$ cat src/rtl/mcs4_ram_bank_if.sv
// CPU-side bus of an MCS-4 RAM bank.
//   sync     : instruction-cycle marker, the cycle carrying it is A1
//   cm_ram   : this bank's CM-RAM select line
//   dbus_in  : 4-bit data bus driven by the CPU
//   dbus_out : read data from the bank, 0 whenever dbus_oe is low
//   dbus_oe  : bank is driving the data bus
// master = CPU side, slave = RAM bank side.
interface mcs4_ram_bank_if;
  logic       sync;
  logic       cm_ram;
  logic [3:0] dbus_in;
  logic [3:0] dbus_out;
  logic       dbus_oe;

  modport master (output sync, output cm_ram, output dbus_in,
                  input  dbus_out, input dbus_oe);
  modport slave  (input  sync, input  cm_ram, input  dbus_in,
                  output dbus_out, output dbus_oe);
endinterface

$ cat src/rtl/mcs4_ram_bank.sv
// Bank of 4002-style RAM chips (main characters, optional status characters
// and one 4-bit output port per chip) following the MCS-4 8-phase cycle.
//
// Ports:
//   clk    : single clock, all state on rising edge
//   rst_n  : asynchronous active-low reset
//   bus    : mcs4_ram_bank_if.slave (sync, cm_ram, dbus_in, dbus_out, dbus_oe)
//   io_out : output-port latches, chip n at bits [4n+3:4n]
//
// Optional feature: define MCS4_RAM_STATUS_EN to build status-character
// storage (WR0-3 / RD0-3). Without it RD0-3 drive 0 and WR0-3 do nothing.
module mcs4_ram_bank #(
  parameter int NUM_CHIPS      = 4,
  parameter int REGS_PER_CHIP  = 4,
  parameter int CHARS_PER_REG  = 16,
  parameter int STATUS_PER_REG = 4
) (
  input  logic                   clk,
  input  logic                   rst_n,
  mcs4_ram_bank_if.slave         bus,
  output logic [4*NUM_CHIPS-1:0] io_out
);

  typedef enum logic [2:0] {
    PH_A1, PH_A2, PH_A3, PH_M1, PH_M2, PH_X1, PH_X2, PH_X3
  } phase_t;

  localparam int MAIN_DEPTH = NUM_CHIPS * REGS_PER_CHIP * CHARS_PER_REG;
  localparam int MAIN_AW    = (MAIN_DEPTH > 1) ? $clog2(MAIN_DEPTH) : 1;

  phase_t     phase_q;
  phase_t     phase;
  logic [1:0] chip_q;
  logic [1:0] reg_q;
  logic [3:0] char_q;
  logic       src_pend;
  logic       op_valid;
  logic [3:0] opa;

  logic               sel;
  logic               access;
  logic               wr_main;
  logic               wr_io;
  logic               st_ok;
  logic [MAIN_AW-1:0] main_idx;
  logic [3:0]         dout;
  logic               oe;

  logic [3:0] main_mem [MAIN_DEPTH];

  // phase_q holds the previous cycle's phase; the current phase is derived
  // combinationally so the sync cycle itself is A1.
  always_comb begin
    if (bus.sync)               phase = PH_A1;
    else if (phase_q == PH_X3)  phase = PH_X3;
    else                        phase = phase_t'(phase_q + 3'd1);
  end

  assign sel    = 32'(chip_q) < NUM_CHIPS;
  assign access = (phase == PH_X2) && op_valid && sel;
  assign st_ok  = 32'(opa[1:0]) < STATUS_PER_REG;

  // Register/character bits beyond the configured depth wrap.
  assign main_idx = MAIN_AW'(32'(chip_q) * REGS_PER_CHIP * CHARS_PER_REG
                           + (32'(reg_q) % REGS_PER_CHIP) * CHARS_PER_REG
                           + (32'(char_q) % CHARS_PER_REG));

  assign wr_main = access && (opa == 4'h0);
  assign wr_io   = access && (opa == 4'h1);

  always_ff @(posedge clk or negedge rst_n) begin
    if (!rst_n) begin
      phase_q  <= PH_X3;
      op_valid <= 1'b0;
      src_pend <= 1'b0;
      chip_q   <= '0;
      reg_q    <= '0;
      char_q   <= '0;
      opa      <= '0;
      io_out   <= '0;
    end else begin
      phase_q <= phase;

      if (bus.sync || phase == PH_X3) begin
        op_valid <= 1'b0;
      end else if (phase == PH_M2 && bus.cm_ram) begin
        opa      <= bus.dbus_in;
        op_valid <= 1'b1;
      end

      // An SRC seen in X2 while an access is in flight takes effect after
      // this edge, so the access above still uses the old address.
      if (phase == PH_X2 && bus.cm_ram) begin
        chip_q   <= bus.dbus_in[3:2];
        reg_q    <= bus.dbus_in[1:0];
        src_pend <= 1'b1;
      end else if (phase == PH_X3 && src_pend) begin
        char_q   <= bus.dbus_in;
        src_pend <= 1'b0;
      end

      for (int unsigned n = 0; n < NUM_CHIPS; n++) begin
        if (wr_io && 32'(chip_q) == n) io_out[4*n +: 4] <= bus.dbus_in;
      end
    end
  end

  // Memory contents survive reset.
  always_ff @(posedge clk) begin
    if (wr_main) main_mem[main_idx] <= bus.dbus_in;
  end

`ifdef MCS4_RAM_STATUS_EN
  localparam int STAT_DEPTH = NUM_CHIPS * REGS_PER_CHIP * STATUS_PER_REG;
  localparam int STAT_AW    = (STAT_DEPTH > 1) ? $clog2(STAT_DEPTH) : 1;

  logic [3:0]         stat_mem [STAT_DEPTH];
  logic [STAT_AW-1:0] stat_idx;
  logic               wr_stat;

  assign stat_idx = STAT_AW'(32'(chip_q) * REGS_PER_CHIP * STATUS_PER_REG
                           + (32'(reg_q) % REGS_PER_CHIP) * STATUS_PER_REG
                           + 32'(opa[1:0]));
  assign wr_stat  = access && (opa[3:2] == 2'b01) && st_ok;

  always_ff @(posedge clk) begin
    if (wr_stat) stat_mem[stat_idx] <= bus.dbus_in;
  end
`endif

  always_comb begin
    dout = '0;
    oe   = 1'b0;
    if (access) begin
      case (opa)
        4'h8, 4'h9, 4'hB: begin
          oe   = 1'b1;
          dout = main_mem[main_idx];
        end
        4'hC, 4'hD, 4'hE, 4'hF: begin
          oe = st_ok;
`ifdef MCS4_RAM_STATUS_EN
          if (st_ok) dout = stat_mem[stat_idx];
`endif
        end
        default: ;
      endcase
    end
  end

  assign bus.dbus_out = dout;
  assign bus.dbus_oe  = oe;

endmodule

$ cat src/flat_wrapper.sv
// flat-port wrapper written by rule: the top's interface ports become plain ports
module mcs4_ram_bank_flat 
#(
  parameter int NUM_CHIPS      = 4,
  parameter int REGS_PER_CHIP  = 4,
  parameter int CHARS_PER_REG  = 16,
  parameter int STATUS_PER_REG = 4
)
  (clk, rst_n, io_out, bus_sync, bus_cm_ram, bus_dbus_in, bus_dbus_out, bus_dbus_oe);
  mcs4_ram_bank_if bus_i ();
  input  logic clk;
  input  logic rst_n;
  output logic [4*NUM_CHIPS-1:0] io_out;
  input wire logic [$bits(bus_i.sync)-1:0] bus_sync;
  input wire logic [$bits(bus_i.cm_ram)-1:0] bus_cm_ram;
  input wire logic [$bits(bus_i.dbus_in)-1:0] bus_dbus_in;
  output wire logic [$bits(bus_i.dbus_out)-1:0] bus_dbus_out;
  output wire logic [$bits(bus_i.dbus_oe)-1:0] bus_dbus_oe;
  assign bus_i.sync = bus_sync;
  assign bus_i.cm_ram = bus_cm_ram;
  assign bus_i.dbus_in = bus_dbus_in;
  assign bus_dbus_out = bus_i.dbus_out;
  assign bus_dbus_oe = bus_i.dbus_oe;
  mcs4_ram_bank #(.NUM_CHIPS(NUM_CHIPS), .REGS_PER_CHIP(REGS_PER_CHIP), .CHARS_PER_REG(CHARS_PER_REG), .STATUS_PER_REG(STATUS_PER_REG)) u_core (.clk(clk), .rst_n(rst_n), .bus(bus_i), .io_out(io_out));
endmodule
$ cat config.mk
export PLATFORM = ihp-sg13g2
export DESIGN_NAME = mcs4_ram_bank_flat
export DESIGN_NICKNAME = d
export VERILOG_FILES = /design/src/rtl/mcs4_ram_bank_if.sv /design/src/rtl/mcs4_ram_bank.sv /design/src/flat_wrapper.sv
export SDC_FILE = /design/constraint.sdc
export NUM_CORES = 1
export LEC_CHECK = 0
export BUFFER_PORTS_ARGS = -buffer_cell sg13g2_buf_2
export CORE_MARGIN = 25
export CORE_UTILIZATION = 45
export DETAILED_ROUTE_END_ITERATION = 12
export GPL_ROUTABILITY_DRIVEN = 0
export PLACE_DENSITY_LB_ADDON = 0.05
export SLEW_MARGIN = 20
export SYNTH_ARGS = -nofsm -noshare
export SYNTH_HDL_FRONTEND = slang
export SYNTH_SLANG_ARGS = --single-unit
$ cat constraint.sdc
create_clock -name clk -period 3 [get_ports clk]
set_input_delay 0.15 -clock clk [delete_from_list [all_inputs] [get_ports clk]]
set_output_delay 0.15 -clock clk [all_outputs]
set_load 0.02 [all_outputs]
* Word-level counts from Yosys, hierarchy flattened
Memory sizes are Yosys's and may differ from the RTL's.
Cells that the tools add are included.
** Storage, ports and cells
- Bits in registers :: 33
- Bits in latches :: 0
- Bits in writable memories :: 1024
- Memory bits (read-only) :: 0
- Bits of input ports :: 8
- Output and inout bits :: 21
- Word-level logic and storage cells :: 63
- Memories kept :: 1
** Operators by class
- $add $sub $neg :: 3
- Multiply operators :: 0
- Div/mod/pow operators :: 0
- Order comparisons :: 0
- Equal/unequal tests :: 15
- Shifts and indexed selects :: 0
- Multiplexer cells :: 12
- Bitwise operators :: 2
- Reduce and logical (&&, ||, !) cells :: 19
** Memory list
- u_core.main_mem :: words 256, bits a word 4, read ports 1, clocked after Yosys merged registers in 0, wr ports 1, line mcs4_ram_bank.sv:49 : logic [3:0] main_mem [MAIN_DEPTH];
** Operator list (number)
- $eq 4x4->1 const B :: 7
- $eq 3x3->1 const B :: 4
- $logic_and 1x1->1 :: 10
- $add 8x4->8 :: 1
- $add 8x6->8 :: 1
- $mux 1 :: 8
- $mux 4 :: 2
- $reduce_or 7->1 :: 1
- $mux 3 :: 2
- $eq 2x2->1 const B :: 2
- $eq 4x1->1 const B :: 1
- $logic_not 4->1 :: 1
- $reduce_and 2->1 :: 2
- $reduce_bool 2->1 :: 2
- $add 3x1->3 const B :: 1
- $reduce_or 3->1 :: 1
- $eq 2x1->1 const B :: 1
- $logic_not 2->1 :: 1
- $not 1->1 :: 2
- $logic_or 1x1->1 :: 1

* Depth between registers and ports, before layout
Gate-level depths: netlist of run 1.
- Depth in word-level cells :: 8
- Mapped depth :: 11
- Mapped depth without buffers :: 7

* Worst setup path before layout of run 1
Ideal clock, no wire load.
- Path type :: register to output
- Start point :: register u_core.char_q[0]
- End point :: output port bus_dbus_out[0]
- Arrival time :: 1.604 ns
- Required time :: 2.850 ns
- Slack :: 1.246 ns
- Cell stages (with the launch flop) :: 11
- Path buffers :: 4
- Cells stage by stage :: dfrbpq_1 -> buf_2 -> buf_2 -> buf_4 -> buf_2 -> mux4_1 -> nand2b_1 -> a22oi_1 -> nand4_1 -> nor4_1 -> a21oi_1
** On the way
- Word-level cells in the longest chain between the ends :: 4
** RTL lines
- start: declaration :: line mcs4_ram_bank.sv:35 : logic [3:0] char_q;
- start signal: assignment :: line mcs4_ram_bank.sv:98 : char_q <= bus.dbus_in;
- $add 8x4->8 :: line mcs4_ram_bank.sv:66 : + (32'(char_q) % CHARS_PER_REG));
- $mem_v2 256x4
- $mux 4 :: line mcs4_ram_bank.sv:135 : case (opa)
- $mux 4 :: line mcs4_ram_bank.sv:134 : if (access) begin
- end: declaration :: line flat_wrapper.sv:17 : output wire logic [$bits(bus_i.dbus_out)-1:0] bus_dbus_out;
No other way between the ends.

* Worst setup path after layout of run 1
- Start point :: register u_core.reg_q[1]
- End point :: output port bus_dbus_out[0]
** On the way
- Word-level cells in the longest chain between the ends :: 5
** RTL lines
- start: declaration :: line mcs4_ram_bank.sv:34 : logic [1:0] reg_q;
- start signal: assignment :: line mcs4_ram_bank.sv:95 : reg_q <= bus.dbus_in[1:0];
- $add 8x6->8 :: line mcs4_ram_bank.sv:65 : + (32'(reg_q) % REGS_PER_CHIP) * CHARS_PER_REG
- $add 8x4->8 :: line mcs4_ram_bank.sv:66
- $mem_v2 256x4
- $mux 4 :: line mcs4_ram_bank.sv:135
- $mux 4 :: line mcs4_ram_bank.sv:134
No other way between the ends.

==> impl_metrics.tcl, run 1 <==
set metrics [dict create \
    final_common_cell "mux2_1" \
    max_slew.worst_pin.slew_ns 0.651 \
    setup.worst_path.end_class "output port" \
    path_max_fanout 7 \
    critPathLaunchType "flop" \
    tap_cells 0 \
    worstPathBufferInverterCount 2 \
    synth_area_per_cell_sq_um 26.1 \
    cp.arrival_ns 2.71 \
    via_count 30245 \
    maxCapViolations 0 \
    wl_microns 199000 \
    diodes 0 \
    seq_area_sq_mm 0.0518 \
    yosysUniqueCellTypes 37 \
    dieArea_sq_mm 0.251 \
    drv_fanout 1 \
    ys_seq_area_frac 0.566 \
    drc 0 \
    grtUsageTotal 0.101 \
    pin_count 29 \
    tritoncts "done" \
    path_class "flop to output port" \
    antenna_found_initial 0 \
    intPower_mw 29.1 \
    timing.final.crit_share 0.955 \
    fillCellCount 10182 \
    cts.clk_slew.worst_paths_ns 0.03 \
    grt_pass1_wl_microns 283000 \
    relSlewSlack 0.740 \
    syn_inst 3507 \
    htree_levels 5 \
    hpwlAfterDp_microns 152000 \
    syn_to_final_growth_pct 18.6 \
    dr.first_iter.drc_count 1669 \
    coreArea_sq_mm 0.201 \
    ys_seq_elements 1057 \
    rows 118 \
    worst_ir_drop_vdd_uv 9520 \
    hp-class "input pin to flop" \
    clockBufferDepth 4 \
    swShare 0.165 \
    drive_above_1_share 0.128 \
    clock_power_share 0.391 \
    clock_skew_ns 0.0214 \
    rsz0062_at_grt "false" \
    syn-cell-area_sq_mm 0.0916 \
    p_seq_frac 0.550 \
    routedWlPerCell_microns 40.6 \
    tns_ns 0 \
    start_util 0.456 \
    final-setup-viol-count 0 \
    numPortBuffers 28 \
    finalHoldViolCount 0 \
    worstPathCellList "buf_1 > nor2b_1 > nand2_1 > nor4_2 > a22oi_1 > nand4_1 > nor4_2 > a21oi_2 > buf_2" \
    die_w_microns 501 \
    status "finished with violations" \
    drtAntennaViolNets 0 \
    cp.required_ns 2.85 \
    critPathSlowestCell "dfrbpq_1" \
    grt_max_degree 17 \
    drt-vias-per-instance 6.17 \
    p_comb_frac 0.058 \
    final_cell_mix "mux2_1 (1071), dfrbpq_1 (1056), tiehi (1024)" \
    fin_crit_ns 2.86 \
    cpLargestDelayFamily "simple AND/OR/NAND/NOR gates" \
    numCtsBuffers 182 \
    p_leak_nw 6480 \
    power.switching_mw 5.73 \
    grt_pass1_vias 33336 \
    grt_overflow 0 \
    hold_slack_ns 0.0954 \
    multi_input_area_sq_mm 0.0364 \
    critical_path.max_stage_delay_ns 0.35 \
    violations "fanout limit" \
    clock.fmax_ghz 0.349 \
    cts_root_buffer "buf_16" \
    clk_latency_ns 0.43 \
    ys.warnings.count 1 \
    nets 4902 \
    fp.dieH_microns 501 \
    power_density_mw_per_mm2 321 \
    cpMostUsedCell "nor4_2" \
    cts_sinks 1057 \
    drtPass1Iterations 5 \
    slew_viol_final 0 \
]
[cell families after synthesis]
group | Yosys count | share of synthesized area
DFF | 1057 | 0.566
other | 1 | 0.0000793
buffers and inverters | 343 | 0.0377
and+or+nand+nor | 598 | 0.0637
AOI/OAI and AO/OA | 191 | 0.0215
muxes | 1317 | 0.311
[registers in the layout, summed over array words and instances (netlist names)]
| signal | cells |
|---|---|
| u_core.main_mem | 1024 |
| u_core.io_out | 16 |
| u_core.char_q | 4 |
| u_core.opa | 4 |
| u_core.phase_q | 3 |
| u_core.chip_q | 2 |
| u_core.reg_q | 2 |
| u_core.op_valid | 1 |
| u_core.src_pend | 1 |
[worst paths after layout]
kind | endpoint | slack (ns) | startpoint | depth (start not counted)
max | bus_dbus_out[0] | 0.14 | u_core.reg_q[1]$_DFFE_PN0P_ | 9
max in group asynchronous | u_core.io_out[11]$_DFFE_PN0P_ | 2.15 | rst_n | 4
min reg2reg | u_core.src_pend$_DFFE_PN0P_ | 0.31 | u_core.src_pend$_DFFE_PN0P_ | 1
min in group asynchronous | u_core.io_out[14]$_DFFE_PN0P_ | 0.33 | rst_n | 2
min | u_core.main_mem[0][2]$_DFFE_PP_ | 0.1 | bus_dbus_in[2] | 2
max reg2reg | u_core.main_mem[118][0]$_DFFE_PP_ | 0.49 | u_core.phase_q[1]$_DFF_PN1_ | 8
[synthesized netlist by cell type (all sizes together)]
| library cell | n | share of area |
|---|---|---|
| a21o | 4 | 0.00055 |
| a21oi | 37 | 0.0037 |
| a221oi | 16 | 0.0025 |
| a22oi | 76 | 0.0090 |
| and2 | 15 | 0.0015 |
| and3 | 4 | 0.00055 |
| and4 | 2 | 0.00032 |
| buf | 332 | 0.037 |
| dfrbpq | 1057 | 0.57 |
| inv | 11 | 0.00069 |
| mux2 | 1087 | 0.22 |
| mux4 | 230 | 0.096 |
| nand2 | 155 | 0.016 |
| nand2b | 73 | 0.0073 |
| nand3 | 46 | 0.0046 |
| nand3b | 5 | 0.00069 |
| nand4 | 15 | 0.0018 |
| nor2 | 210 | 0.023 |
| nor2b | 15 | 0.0016 |
| nor3 | 27 | 0.0027 |
| nor4 | 14 | 0.0018 |
| o21ai | 58 | 0.0057 |
| or2 | 13 | 0.0013 |
| or3 | 3 | 0.00042 |
| or4 | 1 | 0.00016 |
| tiehi | 1 | 0.000079 |
[through the flow]
stage               power [mW]  setup slack (ns)  area (sq um)   util  cells
floorplan                 20.7              1.25         99000      -   4530
global placement          21.3             0.370         99800  0.497   4703
detailed placement        21.3             0.341         99800  0.497   4703
CTS                       34.9           -0.0214        108000  0.540   4897
global route              35.6           0.00473        109000  0.541   4899
finish                    34.8             0.136        109000  0.541   4899
[cell type report]
type,instances,area share
sequential,1057,0.477
multi-input combinational,2106,0.335
clock buffer,188,0.0786
tie,1024,0.0685
timing repair buffer,512,0.0399
inverter,11,0.000585
clock inverter,1,0.0000501
[repair_timing]
action / CTS / global route
setup endpoints to repair: 4 / 3
setup buffers: 0 / 2
gates resized for setup: 14 / 22
hold endpoints to repair: 14 / 0
pin swaps: 1 / 7
hold buffers: 5 / 0
[per-layer routing]
| layer | vias to the layer above | track usage | part of all wire | routed length (microns) |
|---|---|---|---|---|
| Metal1 | 15612 | - | - | - |
| Metal2 | 14151 | 0.221 | 0.48 | 96100 |
| Metal5 | - | 0.00117 | 0.0040 | 788 |
| Metal3 | 439 | 0.184 | 0.50 | 98700 |
| Metal4 | 43 | 0.00147 | 0.017 | 3350 |
[power groups by stage]
stage | Clock [mW] | Combinational (mW) | Sequential, mW
floorplan | 0 | 1.37 | 19.3
global placement | 0 | 1.98 | 19.3
detailed placement | 0 | 1.98 | 19.3
CTS | 13.7 | 1.99 | 19.2
global route | 14.2 | 2.15 | 19.2
finish | 13.6 | 2.03 | 19.2
No activity file was read; power rests on OpenSTA's default activity.
==> inputs of run 2 (changes only) <==
--- a/config.mk
+++ b/config.mk
@@ -7,10 +7,11 @@
 export LEC_CHECK = 0
 export BUFFER_PORTS_ARGS = -buffer_cell sg13g2_buf_2
 export CORE_MARGIN = 25
-export CORE_UTILIZATION = 45
+export CORE_UTILIZATION = 35
 export DETAILED_ROUTE_END_ITERATION = 12
 export GPL_ROUTABILITY_DRIVEN = 0
 export PLACE_DENSITY_LB_ADDON = 0.05
+export RECOVER_POWER = 100
 export SLEW_MARGIN = 20
 export SYNTH_ARGS = -nofsm -noshare
 export SYNTH_HDL_FRONTEND = slang
==> impl_metrics.tcl, run 2 (synthesis gave the netlist of run 1 again) <==
set metrics [dict create \
    critPathSlowestCell "or2_1" \
    routedWlPerCell_microns 44.1 \
    power_density_mw_per_mm2 324 \
    final_common_cell "mux2_1" \
    drc 0 \
    numCtsBuffers 182 \
    clockBufferDepth 4 \
    cts_sinks 1057 \
    hpwlAfterDp_microns 165000 \
    drv_fanout 1 \
    hold_slack_ns 0.178 \
    final_cell_mix "mux2_1 (1067), dfrbpq_1 (1054), tiehi (1024)" \
    status "finished with violations" \
    drive_above_1_share 0.0829 \
    path_max_fanout 7 \
    htree_levels 5 \
    numPortBuffers 28 \
    clk_latency_ns 0.43 \
    hp-class "input pin to flop" \
    fin_util 0.418 \
    wl_microns 216000 \
    coreArea_sq_mm 0.259 \
    dieArea_sq_mm 0.315 \
    endpoint "bus_dbus_out[2]" \
    pin_count 29 \
    grt_pass1_wl_microns 301000 \
    metal4_usage 0.00138 \
    grt_pass1_vias 33255 \
    cp.arrival_ns 2.65 \
    grt_overflow 0 \
    fillCellCount 14999 \
    relSlewSlack 0.786 \
    power_mw 35.1 \
    via_count 30158 \
    grtUsageTotal 0.0877 \
    top_regs "u_core.main_mem x1024, u_core.io_out x16" \
    dr.first_iter.drc_count 1513 \
    critPathLaunchType "flop" \
    slew_viol_final 0 \
    path_class "flop to output port" \
    reg2reg_setup_slack_ns 0.37 \
    drt-vias-per-instance 6.14 \
    maxCapViolations 0 \
    grt_util_metal2 0.194 \
    grt_use_metal3 0.157 \
    timing.final.crit_share 0.935 \
    crit_start "u_core.reg_q[0]$_DFFE_PN0P_" \
    drtAntennaViolNets 0 \
    violations "fanout limit" \
    fin_crit_ns 2.80 \
    clock.fmax_ghz 0.357 \
    grt_max_degree 17 \
    grt.busiest_layer "Metal2" \
    rows 134 \
    rsz0062_at_grt "true" \
    timing.rr.end "u_core.main_mem[89][1]$_DFFE_PP_" \
    largest_reg_flops 1024 \
    finalHoldViolCount 0 \
    antenna_found_initial 0 \
    tritoncts "done" \
    rr_worst_depth 9 \
    tap_cells 0 \
    cp.required_ns 2.85 \
    worstPathCellList "buf_1 > or2_1 > nor2_2 > nand4_1 > nand4_1 > nor4_2 > buf_1 > o21ai_1 > buf_2 > buf_8" \
    regMostFlops "u_core.main_mem" \
    worst_ir_drop_vdd_uv 4590 \
    worstReg2RegStart "u_core.phase_q[1]$_DFF_PN1_" \
    p_leak_nw 10100 \
    cts_root_buffer "buf_16" \
    clock_skew_ns 0.0162 \
    drtPass1Iterations 5 \
    die_w_microns 561 \
    syn_to_final_growth_pct 18.2 \
    setup.worst_path.end_class "output port" \
    start_util 0.354 \
    critical_path.max_stage_delay_ns 0.37 \
    tns_ns 0 \
    final-setup-viol-count 0 \
    max_slew.worst_pin.slew_ns 0.536 \
    nets 4911 \
    cts.clk_slew.worst_paths_ns 0.03 \
    fp.dieH_microns 561 \
    diodes 0 \
]
run 2: worst min-delay path by stage:
stage	from	end	slack [ns]	cells after the start
finish	bus_dbus_in[0]	u_core.main_mem[202][0]$_DFFE_PP_	0.18	3
floorplan	rst_n	u_core.char_q[0]$_DFFE_PN0P_	0.25	0
detailed placement	u_core.op_valid$_DFFE_PN0P_	u_core.op_valid$_DFFE_PN0P_	0.28	2
global placement	u_core.op_valid$_DFFE_PN0P_	u_core.op_valid$_DFFE_PN0P_	0.28	2
global route	bus_dbus_in[0]	u_core.main_mem[197][0]$_DFFE_PP_	0.05	3
CTS	bus_dbus_in[0]	u_core.main_mem[197][0]$_DFFE_PP_	0.04	3
run 2: cell type report:
class                   instances  area, sq um  share of cell area
clock buffers                 188         8530              0.0788
clock inverters                 1         5.44           0.0000503
inverters                      11         68.9            0.000637
multi-input cells            2106        35600               0.329
flip-flops and latches       1057        51800               0.478
repair buffers                521         4810              0.0444
tie cells                    1024         7430              0.0687
run 2: what timing repair did:
item	CTS	global route
hold buffers	6	0
gates cloned	0	0
pin swaps	6	22
setup buffers	2	2
endpoints found under the hold margin	14	0
resized for setup	28	91
endpoints found under the setup margin	4	4
run 2: per-layer routing:
metal   routed length, microns  up-vias
Metal1                       -    15638
Metal2                  107000    14219
Metal3                  106000      285
Metal4                    2690       16
Metal5                     517        -
run 2: stage by stage:
step | worst slack, ns | instances | cell area, sq um
final | 0.196 | 4908 | 108000
after global routing | -0.0504 | 4908 | 108000
after CTS | -0.0721 | 4907 | 109000
after detailed placement | 0.147 | 4710 | 99900
after global placement | 0.116 | 4710 | 99900
after floorplan | 1.25 | 4530 | 99000
run 2: where the power goes:
part | switching, mW | internal [mW]
clock | 4.64 | 9.12
sequential | 0.0382 | 19.1
combinational | 1.24 | 0.885
run 2: critical path, delay by kind of cell (launching register included):
family | cells | cell delay [ns]
flops | 1 | 0.29
compound gates | 1 | 0.16
simple gates | 5 | 1.17
buf+inv | 4 | 0.59
